`config.mk`:
```
export PLATFORM = asap7
export DESIGN_NAME = sha256_core
export DESIGN_NICKNAME = d
export VERILOG_FILES = /design/src/rtl/sha2_pkg.sv /design/src/rtl/sha256_schedule.sv /design/src/rtl/sha256_core.sv
export SDC_FILE = /design/constraint.sdc
export NUM_CORES = 2
export LEC_CHECK = 0
export ABC_AREA = 1
export CAP_MARGIN = 20
export CORE_MARGIN = 1
export CORE_UTILIZATION = 65
export CORNER = WC
export CTS_CLUSTER_DIAMETER = 8
export CTS_CLUSTER_SIZE = 10
export DETAILED_ROUTE_END_ITERATION = 16
export DONT_BUFFER_PORTS = 1
export PLACE_DENSITY = 0.84
export SLEW_MARGIN = 25
export SYNTH_ARGS = -nofsm -noshare
export SYNTH_HDL_FRONTEND = slang
export SYNTH_SLANG_ARGS = --single-unit
```
`constraint.sdc`:
```
# times in ps, capacitances in fF
create_clock -name clk_i -period 4230 [get_ports clk_i]
set_input_delay 846 -clock clk_i [delete_from_list [all_inputs] [get_ports clk_i]]
set_output_delay 846 -clock clk_i [all_outputs]
set_load 2 [all_outputs]
```
`src/rtl/sha2_pkg.sv`:
```
// SHA-2 (256/224) shared definitions.
// Contents: FSM state enum, round constant table K, the SHA-256 and SHA-224
// initial hash values, and the round/schedule mixing functions.
`timescale 1ns/1ps
package sha2_pkg;

    typedef enum logic [2:0] {
        ST_IDLE    = 3'd0,
        ST_HASHING = 3'd1,
        ST_FINAL   = 3'd2,
        ST_HOLD    = 3'd3,
        ST_DONE    = 3'd4
    } sha2_state_e;

    localparam logic [31:0] K [64] = '{
        32'h428a2f98, 32'h71374491, 32'hb5c0fbcf, 32'he9b5dba5,
        32'h3956c25b, 32'h59f111f1, 32'h923f82a4, 32'hab1c5ed5,
        32'hd807aa98, 32'h12835b01, 32'h243185be, 32'h550c7dc3,
        32'h72be5d74, 32'h80deb1fe, 32'h9bdc06a7, 32'hc19bf174,
        32'he49b69c1, 32'hefbe4786, 32'h0fc19dc6, 32'h240ca1cc,
        32'h2de92c6f, 32'h4a7484aa, 32'h5cb0a9dc, 32'h76f988da,
        32'h983e5152, 32'ha831c66d, 32'hb00327c8, 32'hbf597fc7,
        32'hc6e00bf3, 32'hd5a79147, 32'h06ca6351, 32'h14292967,
        32'h27b70a85, 32'h2e1b2138, 32'h4d2c6dfc, 32'h53380d13,
        32'h650a7354, 32'h766a0abb, 32'h81c2c92e, 32'h92722c85,
        32'ha2bfe8a1, 32'ha81a664b, 32'hc24b8b70, 32'hc76c51a3,
        32'hd192e819, 32'hd6990624, 32'hf40e3585, 32'h106aa070,
        32'h19a4c116, 32'h1e376c08, 32'h2748774c, 32'h34b0bcb5,
        32'h391c0cb3, 32'h4ed8aa4a, 32'h5b9cca4f, 32'h682e6ff3,
        32'h748f82ee, 32'h78a5636f, 32'h84c87814, 32'h8cc70208,
        32'h90befffa, 32'ha4506ceb, 32'hbef9a3f7, 32'hc67178f2
    };

    localparam logic [31:0] IV_SHA256 [8] = '{
        32'h6a09e667, 32'hbb67ae85, 32'h3c6ef372, 32'ha54ff53a,
        32'h510e527f, 32'h9b05688c, 32'h1f83d9ab, 32'h5be0cd19
    };

    localparam logic [31:0] IV_SHA224 [8] = '{
        32'hc1059ed8, 32'h367cd507, 32'h3070dd17, 32'hf70e5939,
        32'hffc00b31, 32'h68581511, 32'h64f98fa7, 32'hbefa4fa4
    };

    function automatic logic [31:0] ror32(input logic [31:0] x, input int unsigned n);
        return (x >> n) | (x << (32 - n));
    endfunction

    function automatic logic [31:0] big_sigma0(input logic [31:0] x);
        return ror32(x, 2) ^ ror32(x, 13) ^ ror32(x, 22);
    endfunction

    function automatic logic [31:0] big_sigma1(input logic [31:0] x);
        return ror32(x, 6) ^ ror32(x, 11) ^ ror32(x, 25);
    endfunction

    function automatic logic [31:0] small_sigma0(input logic [31:0] x);
        return ror32(x, 7) ^ ror32(x, 18) ^ (x >> 3);
    endfunction

    function automatic logic [31:0] small_sigma1(input logic [31:0] x);
        return ror32(x, 17) ^ ror32(x, 19) ^ (x >> 10);
    endfunction

    function automatic logic [31:0] ch(input logic [31:0] e, f, g);
        return (e & f) ^ (~e & g);
    endfunction

    function automatic logic [31:0] maj(input logic [31:0] a, b, c);
        return (a & b) ^ (a & c) ^ (b & c);
    endfunction

endpackage

```
`src/rtl/sha256_schedule.sv`:
```
// SHA-256 message schedule: a 16-word rolling window.
// Ports: clk_i, rst_ni (async active-low); load_i copies block_i (word 0 in
// [511:480]) into the window; advance_i shifts the window by one word and
// appends the next recurrence word; w_o is W[t] for the current round.
`timescale 1ns/1ps
module sha256_schedule
    import sha2_pkg::*;
(
    input  logic         clk_i,
    input  logic         rst_ni,
    input  logic         load_i,
    input  logic         advance_i,
    input  logic [511:0] block_i,
    output logic [31:0]  w_o
);

    logic [31:0] w_q [16];
    logic [31:0] w_next;

    // With w_q[0] = W[t]: W[t+16] = s1(W[t+14]) + W[t+9] + s0(W[t+1]) + W[t].
    // Running it from round 0 keeps the window correct for every t.
    assign w_next = small_sigma1(w_q[14]) + w_q[9] + small_sigma0(w_q[1]) + w_q[0];
    assign w_o    = w_q[0];

    always_ff @(posedge clk_i or negedge rst_ni) begin
        if (!rst_ni) begin
            for (int i = 0; i < 16; i++) w_q[i] <= '0;
        end else if (load_i) begin
            for (int i = 0; i < 16; i++) w_q[i] <= block_i[511 - 32*i -: 32];
        end else if (advance_i) begin
            for (int i = 0; i < 15; i++) w_q[i] <= w_q[i+1];
            w_q[15] <= w_next;
        end
    end

endmodule

```
`src/rtl/sha256_core.sv`:
```
// Iterative SHA-256/SHA-224 core, one round per clock.
// Ports: clk_i, rst_ni (async active-low); block_i/block_valid_i/block_ready_o
// with last_block_i and mode_i (0=SHA-256, 1=SHA-224) qualify input blocks;
// enable_hash_i pauses rounds; rst_hash_i aborts to IDLE; hold_o/idle_o are
// state decodes; digest_o (H0 in MSBs) is final while digest_valid_o is high.
`timescale 1ns/1ps
module sha256_core
    import sha2_pkg::*;
#(
    parameter int BlockWidth   = 512,
    parameter int DigestWidth  = 256,
    parameter bit Sha224Enable = 1'b1
) (
    input  logic                   clk_i,
    input  logic                   rst_ni,
    input  logic [BlockWidth-1:0]  block_i,
    input  logic                   block_valid_i,
    output logic                   block_ready_o,
    input  logic                   last_block_i,
    input  logic                   mode_i,
    input  logic                   enable_hash_i,
    input  logic                   rst_hash_i,
    output logic                   hold_o,
    output logic                   idle_o,
    output logic [DigestWidth-1:0] digest_o,
    output logic                   digest_valid_o
);

    sha2_state_e state_q, state_d;
    logic [5:0]  round_q;
    logic        mode_q, last_q, digest_valid_q;
    logic [31:0] h_q  [8];
    logic [31:0] wv_q [8];   // working variables a..h
    logic [31:0] wv_d [8];
    logic [31:0] iv_sel [8];
    logic [31:0] w_t, t1, t2;
    logic        mode_sel;
    logic        load_iv, load_h, do_round, do_final;
    logic [255:0] digest_full;

    assign mode_sel = Sha224Enable & mode_i;

    always_comb begin
        for (int i = 0; i < 8; i++) iv_sel[i] = mode_sel ? IV_SHA224[i] : IV_SHA256[i];
    end

    sha256_schedule u_schedule (
        .clk_i     (clk_i),
        .rst_ni    (rst_ni),
        .load_i    (load_iv | load_h),
        .advance_i (do_round),
        .block_i   (block_i),
        .w_o       (w_t)
    );

    // Compression round on a..h = wv_q[0..7].
    assign t1 = wv_q[7] + big_sigma1(wv_q[4]) + ch(wv_q[4], wv_q[5], wv_q[6]) + K[round_q] + w_t;
    assign t2 = big_sigma0(wv_q[0]) + maj(wv_q[0], wv_q[1], wv_q[2]);

    always_comb begin
        wv_d[0] = t1 + t2;
        wv_d[1] = wv_q[0];
        wv_d[2] = wv_q[1];
        wv_d[3] = wv_q[2];
        wv_d[4] = wv_q[3] + t1;
        wv_d[5] = wv_q[4];
        wv_d[6] = wv_q[5];
        wv_d[7] = wv_q[6];
    end

    // Handshake: a block transfers on a rising clk_i edge where block_valid_i
    // and block_ready_o are both high. Ready is offered only in IDLE and HOLD,
    // only while enable_hash_i is high and rst_hash_i is low, and never while
    // rst_ni is asserted; the producer holds block_i/last_block_i/mode_i
    // stable while block_valid_i is high.
    always_comb begin
        state_d       = state_q;
        block_ready_o = 1'b0;
        load_iv       = 1'b0;
        load_h        = 1'b0;
        do_round      = 1'b0;
        do_final      = 1'b0;
        unique case (state_q)
            ST_IDLE, ST_HOLD: begin
                block_ready_o = rst_ni & enable_hash_i & ~rst_hash_i;
                if (block_valid_i && rst_ni && enable_hash_i && !rst_hash_i) begin
                    state_d = ST_HASHING;
                    load_iv = (state_q == ST_IDLE);
                    load_h  = (state_q == ST_HOLD);
                end
            end
            ST_HASHING: begin
                if (enable_hash_i) begin
                    do_round = 1'b1;
                    if (round_q == 6'd63) state_d = ST_FINAL;
                end
            end
            ST_FINAL: begin
                do_final = 1'b1;
                state_d  = last_q ? ST_DONE : ST_HOLD;
            end
            ST_DONE: ;
            default: state_d = ST_IDLE;
        endcase
        // Abort wins over everything, including a simultaneous handshake.
        if (rst_hash_i) begin
            state_d  = ST_IDLE;
            load_iv  = 1'b0;
            load_h   = 1'b0;
            do_round = 1'b0;
            do_final = 1'b0;
        end
    end

    always_ff @(posedge clk_i or negedge rst_ni) begin
        if (!rst_ni) state_q <= ST_IDLE;
        else         state_q <= state_d;
    end

    always_ff @(posedge clk_i or negedge rst_ni) begin
        if (!rst_ni) begin
            round_q        <= '0;
            mode_q         <= 1'b0;
            last_q         <= 1'b0;
            digest_valid_q <= 1'b0;
            for (int i = 0; i < 8; i++) begin
                h_q[i]  <= IV_SHA256[i];
                wv_q[i] <= IV_SHA256[i];
            end
        end else begin
            // Valid trails entry into DONE by one cycle, giving the 66-cycle
            // accept-to-valid latency.
            digest_valid_q <= (state_q == ST_DONE) && !rst_hash_i;
            if (load_iv) begin
                round_q <= '0;
                mode_q  <= mode_sel;
                last_q  <= last_block_i;
                for (int i = 0; i < 8; i++) begin
                    h_q[i]  <= iv_sel[i];
                    wv_q[i] <= iv_sel[i];
                end
            end else if (load_h) begin
                round_q <= '0;
                last_q  <= last_block_i;
                for (int i = 0; i < 8; i++) wv_q[i] <= h_q[i];
            end else if (do_round) begin
                round_q <= round_q + 6'd1;
                for (int i = 0; i < 8; i++) wv_q[i] <= wv_d[i];
            end else if (do_final) begin
                for (int i = 0; i < 8; i++) h_q[i] <= h_q[i] + wv_q[i];
            end
        end
    end

    always_comb begin
        digest_full = '0;
        if (state_q == ST_HOLD || state_q == ST_DONE) begin
            for (int i = 0; i < 8; i++) digest_full[255 - 32*i -: 32] = h_q[i];
            if (mode_q) digest_full[31:0] = '0;
        end
    end

    assign digest_o       = digest_full[DigestWidth-1:0];
    assign digest_valid_o = digest_valid_q;
    assign hold_o         = (state_q == ST_HOLD);
    assign idle_o         = (state_q == ST_IDLE);

endmodule

```
# Word level (Yosys, flattened, before mapping)
# Memory sizes are Yosys's and may differ from the RTL's.
# Cells that the tools add are included.
op_classes:
  reduce_logical: 14
  n_eq_ne: 11
  n_bitwise: 32
  n_addsub: 19
  mux: 44
  magnitude_cmp: 1
ops:
  columns: ["operator", "n"]
  rows:
  - ["256-bit two-way mux", 8]
  - ["512-bit two-way mux", 2]
  - ["32-bit adder", 18]
  - ["32-bit XOR", 9]
  - ["32-bit two-way mux", 8]
  - ["32-bit AND", 5]
  - ["31-bit two-way mux", 2]
  - ["32-bit NOT", 1]
  - ["10-bit by 32-bit bitwise OR with 32-bit output", 1]
  - ["13-bit by 32-bit bitwise OR with 32-bit output", 1]
  - ["14-bit by 32-bit bitwise OR with 32-bit output", 1]
  - ["15-bit by 32-bit bitwise OR with 32-bit output", 1]
  - ["19-bit by 32-bit bitwise OR with 32-bit output", 1]
  - ["21-bit by 32-bit bitwise OR with 32-bit output", 1]
  - ["25-bit by 32-bit bitwise OR with 32-bit output", 1]
  - ["26-bit by 32-bit bitwise OR with 32-bit output", 1]
  - ["30-bit by 32-bit bitwise OR with 32-bit output", 1]
  - ["7-bit by 32-bit bitwise OR with 32-bit output", 1]
  - ["32-bit by 22-bit XOR with 32-bit output", 1]
  - ["32-bit by 29-bit XOR with 32-bit output", 1]
  - ["28-bit two-way mux", 1]
  - ["6-bit two-way mux", 3]
  - ["3-bit two-way mux", 5]
  - ["1-bit two-way mux", 14]
  - ["22 further kinds", 33]
totals:
  mem_count: 1
  output_inout_bits: 260
  register_bits: 1036
  wordCells: 159
  mem_bits_ro: 2048
  inputBits: 519
mem_list:
  columns: ["memory", "depth", "width", "rd", "rd_ports_with_merged_regs", "write_ports", "line", "text"]
  rows:
  - ["(name not given)", 64, 32, 1, 0, 0, "sha256_core.sv:57", "assign t1 = wv_q[7] + big_sigma1(wv_q[4]) + ch(wv_q[4], wv_q[5], wv_q[6]) + K[round_q] + w_t;"]

# Depth between registers and ports, before layout
logic_depth:
  ltp_word: 11
  depth_mapped: 40
  mapped_depth_nobuf: 37

# By module
# From an unflattened synthesis, not the netlist that was laid out.
hier_totals:
  cells_unflattened: 9212
  hier_area_um2: 1194.875
by_module_without_submodules:
  columns: ["mod", "cells_each", "instances", "area_each_um2", "seq_area_each_um2"]
  rows:
  - ["sha256_core", 6352, 1, 775.146, 198.638]
  - ["sha256_schedule", 2860, 1, 419.729, 194.089]

# Worst setup path before layout
# No wires, ideal clock.
synth_path:
  path_type: "input to output"
  startpoint: "in rst_hash_i"
  endpoint: "out block_ready_o"
  path_buffers: 1
  t_required_ps: 3384.0
  t_arrival_ps: 1004.3
  path_slack_ps: 2379.7
  path_stages: 4
  cell_sequence: "INVx1 AND2x2 BUFx2 AND3x1"
synth_via:
  elab_chain_cells: 3
synth_rtl:
  columns: ["item", "line", "text"]
  rows:
  - ["from (decl)", "sha256_core.sv:22", "input logic rst_hash_i,"]
  - ["1-bit NOT", "sha256_core.sv:85", "block_ready_o = rst_ni & enable_hash_i & ~rst_hash_i;"]
  - ["1-bit AND", "sha256_core.sv:85", null]
  - ["1-bit two-way mux", "sha256_core.sv:83", "unique case (state_q)"]
  - ["to (decl)", "sha256_core.sv:18", "output logic block_ready_o,"]
# Every way passes these cells.

# Worst setup path in the final report
layout_path:
  startpoint: "reg round_q[3]"
  endpoint: "reg wv_q (netlist bit wv_d[219])"
layout_via:
  elab_chain_cells: 10
layout_rtl:
  columns: ["item", "line", "text"]
  rows:
  - ["from (decl)", "sha256_core.sv:30", "logic [5:0] round_q;"]
  - ["from (signal assigned)", "sha256_core.sv:147", "round_q <= round_q + 6'd1;"]
  - ["6-bit NOT with 7-bit output (not written as such)", "sha256_core.sv:57", null]
  - ["memory 64 x 32 bit", null, null]
  - ["32-bit two-way mux (not written as such) (2 in a row)", "sha256_core.sv:57", null]
  - ["32-bit adder (2 in a row)", "sha256_core.sv:57", null]
  - ["32-bit adder", "sha256_core.sv:61", "wv_d[0] = t1 + t2;"]
  - ["256-bit two-way mux", "sha256_core.sv:146", "end else if (do_round) begin"]
  - ["256-bit two-way mux", "sha256_core.sv:142", "end else if (load_h) begin"]
  - ["256-bit two-way mux", "sha256_core.sv:134", "if (load_iv) begin"]
  - ["to (signal, indexed assignment)", "sha256_core.sv:128", "wv_q[i] <= IV_SHA256[i];"]
  - ["to (signal, indexed assignment)", "sha256_core.sv:140", "wv_q[i] <= iv_sel[i];"]
  - ["to (decl)", "sha256_core.sv:33", "logic [31:0] wv_q [8];"]
# Every way passes these cells. The select of a mux whose other input is x is not followed.
# A chain may end at the register's enable or synchronous reset.

==> results.json <==
{
  "die_h_microns": 45.1,
  "synth_area_leaders": "DFFASRHQNx1, AO21x1, XOR2x2, BUFx2, NOR2x1",
  "setup_viol": 0,
  "initial_core_util": 0.653,
  "rsz0062_at_grt": "false",
  "critical_path.max_stage_delay_ps": 181,
  "grt_start_max_net_pins": 132,
  "hold_violations": 0,
  "netlist_area_sq_um": 1210,
  "ys_ff_latch": 1036,
  "outcome": "finished, final reports clean",
  "hp-class": "flop to flop",
  "via_per_inst": 9.17,
  "io_buffers": 0,
  "clk_pin_slew_ps": 17,
  "worst_slew_pin_slew_ps": 302,
  "finalSetupTns_ps": 0,
  "dieArea_sq_um": 2030,
  "slew_violations": 0,
  "gp_congestion": 0.718,
  "drtPass1Iterations": 5,
  "arrival_ps": 2209,
  "cpMostUsedCell": "AO21x1",
  "cp.required_ps": 4329,
  "drive_above_1_share": 0.192,
  "ios": 779,
  "syn_avg_cell_area_sq_um": 0.127,
  "synth_area_leader_cell": "DFFASRHQNx1",
  "fmax_mhz": 474,
  "dp_hpwl_microns": 28300,
  "grt_usage": 0.211,
  "nets": 10500,
  "max_cap_viol_count": 0,
  "routed_wirelength_microns": 37500,
  "final_util": 0.689,
  "cts_root_buffer": "BUFx16f",
  "netlist_instances": 9498,
  "htreeDepth": 3,
  "routedWlPerCell_microns": 3.68,
  "critical-path-top-delay-family": "compound AO/OA/AOI/OAI gates",
  "gr-total-overflow": 0,
  "cts_tree": "done",
  "synthDistinctLibCells": 47,
  "slew_headroom": 0.0574,
  "yosysWarnings": 1,
  "clock-sinks": 1036,
  "ctsResizeCount": 0,
  "nFillCells": 8435,
  "core_sq_um": 1850,
  "worstSetupPathType": "flop to flop",
  "clock_path_buffers": 3,
  "die_width_microns": 45.1,
  "grt_pass1_vias": 81000,
  "finClkSkew_ps": 25.3,
  "slowest_stage": "FAx1",
  "rows": 159,
  "crit_fanout": 28,
  "yosysTopAreaCellShare": 0.326,
  "period_needed_ps": 2110,
  "drtAntennaViolNets": 0,
  "grt_pass1_wl_microns": 52200,
  "drc_errors": 0,
  "ctsHoldBuffers": 0,
  "worstSetupEndpointType": "flop",
  "finalCritPeriodShare": 0.499,
  "cts_inserted_buffers": 119,
  "syn2layout_area_growth_pct": 5.50,
  "clkLatencyLatePin_ps": 157,
  "vias": 93500,
  "path_buf_inv": 5,
  "start_kind": "flop",
  "drt_iter0_markers": 3392,
  "diodes": 0,
  "post_cts.repair.setup_buffers": 0,
  "yosysSeqAreaShare": 0.326
}
metal layers:
layer | wire length, microns | share of wire | global-route usage
M7 | 97 | 0.0026 | 0.00484
M6 | 102 | 0.0027 | 0.000930
M5 | 3330 | 0.089 | 0.111
M4 | 7320 | 0.20 | 0.105
M3 | 18000 | 0.48 | 0.428
M2 | 8640 | 0.23 | 0.398
cell usage in the layout (no fill, tap or decap), types with 12 or more instances in the layout:
cell	n
AO32x1	455
AOI22x1	109
DFFASRHQNx1	1036
INVx1	1359
OA22x2	61
BUFx3	23
OAI21x1	231
MAJx2	64
BUFx5	44
AND2x2	401
NOR2x1	793
FAx1	217
AO22x1	257
AOI211x1	12
OA211x2	23
XNOR2x2	144
OA21x2	184
AND3x1	209
OR3x1	71
AO221x1	143
OAI22x1	57
OR2x2	43
BUFx12f	12
NAND2x1	339
NAND3x1	16
BUFx2	65
AO21x1	1361
AOI21x1	184
BUFx16f	49
BUFx24	111
TIEHIx1	1036
XOR2x2	585
flip-flops by register name, indices dropped and copies added, names as in the netlist:
name / flops
state_q: 3
round_q: 6
wv_q: 64
wv_d: 192
h_q: 256
mode_q: 1
u_schedule.w_o: 32
digest_valid_o: 1
last_q: 1
u_schedule.w_q: 480
kinds of logic (layout without fill, tap and decap cells):
logic type / after synthesis / after routing / share of synthesized area
AOI/OAI and AO/OA: 3090 / 3090 / 0.277
xor gates and xnor gates: 730 / 730 / 0.0971
buffers and inverters: 2465 / 1727 / 0.116
adders and majority gates: 281 / 281 / 0.0437
and+or+nand+nor: 1895 / 1895 / 0.140
other: 1 / 1036 / 0.0000363
DFF: 1036 / 1036 / 0.326
layout make-up:
cell class	instances	area, sq um	share of cell area
Inverter	1378	60.9	0.0479
Multi-Input combinational cell	5996	672	0.529
Sequential cell	1036	393	0.309
Tie cell	1036	45.3	0.0356
Tap cell	398	11.6	0.00913
Clock buffer	144	54.4	0.0428
Timing Repair Buffer	194	30.9	0.0243
Clock inverter	11	3.54	0.00279
synthesized netlist by cell type (all sizes together):
cell type,n
MAJ,64
AOI22,109
OAI22,57
AOI211,12
XNOR2,144
AND2,402
FA,217
NAND3,17
OA22,61
OR3,71
AND4,2
NAND2,343
INV,1378
AOI21,184
OA211,23
NOR2,795
AOI221,10
AO221,143
OR2,43
DFFASRHQN,1036
AO21,1363
OA21,184
AO22,257
AO32,455
AND3,209
BUF,1087
OR5,1
OR4,5
XOR2,586
OAI21,231
AO31,1
TIEHI,1
NOR3,7
worst paths after layout:
| path | start | endpoint | slack, ps | depth (start not counted) |
|---|---|---|---|---|
| worst max-delay path | round_q[3] | wv_d[219] | 2120 | 34 |
| worst min-delay path | u_schedule.w_q[5] | u_schedule.w_q[5] | 88 | 1 |
| worst max register to register | round_q[3] | wv_d[219] | 2120 | 34 |
| worst min register to register | u_schedule.w_q[5] | u_schedule.w_q[5] | 88 | 1 |
| max in group asynchronous | rst_ni | wv_d[45] | 2696 | 6 |
| min in group asynchronous | rst_ni | h_q[244] | 694 | 1 |
metrics by stage:
step,area [sq um],hold slack [ps],cells,worst slack [ps]
floorplan,1250,83.8,10500,2380
global route,1270,90.3,10200,2083
detailed placement,1200,88.5,9985,2144
CTS,1260,86.4,10100,2132
finish,1270,88.5,10200,2120
global placement,1190,87.7,9970,2168
Power is not shown: default switching activity piles up to over one toggle a cycle in this logic, so the estimate is an artifact.
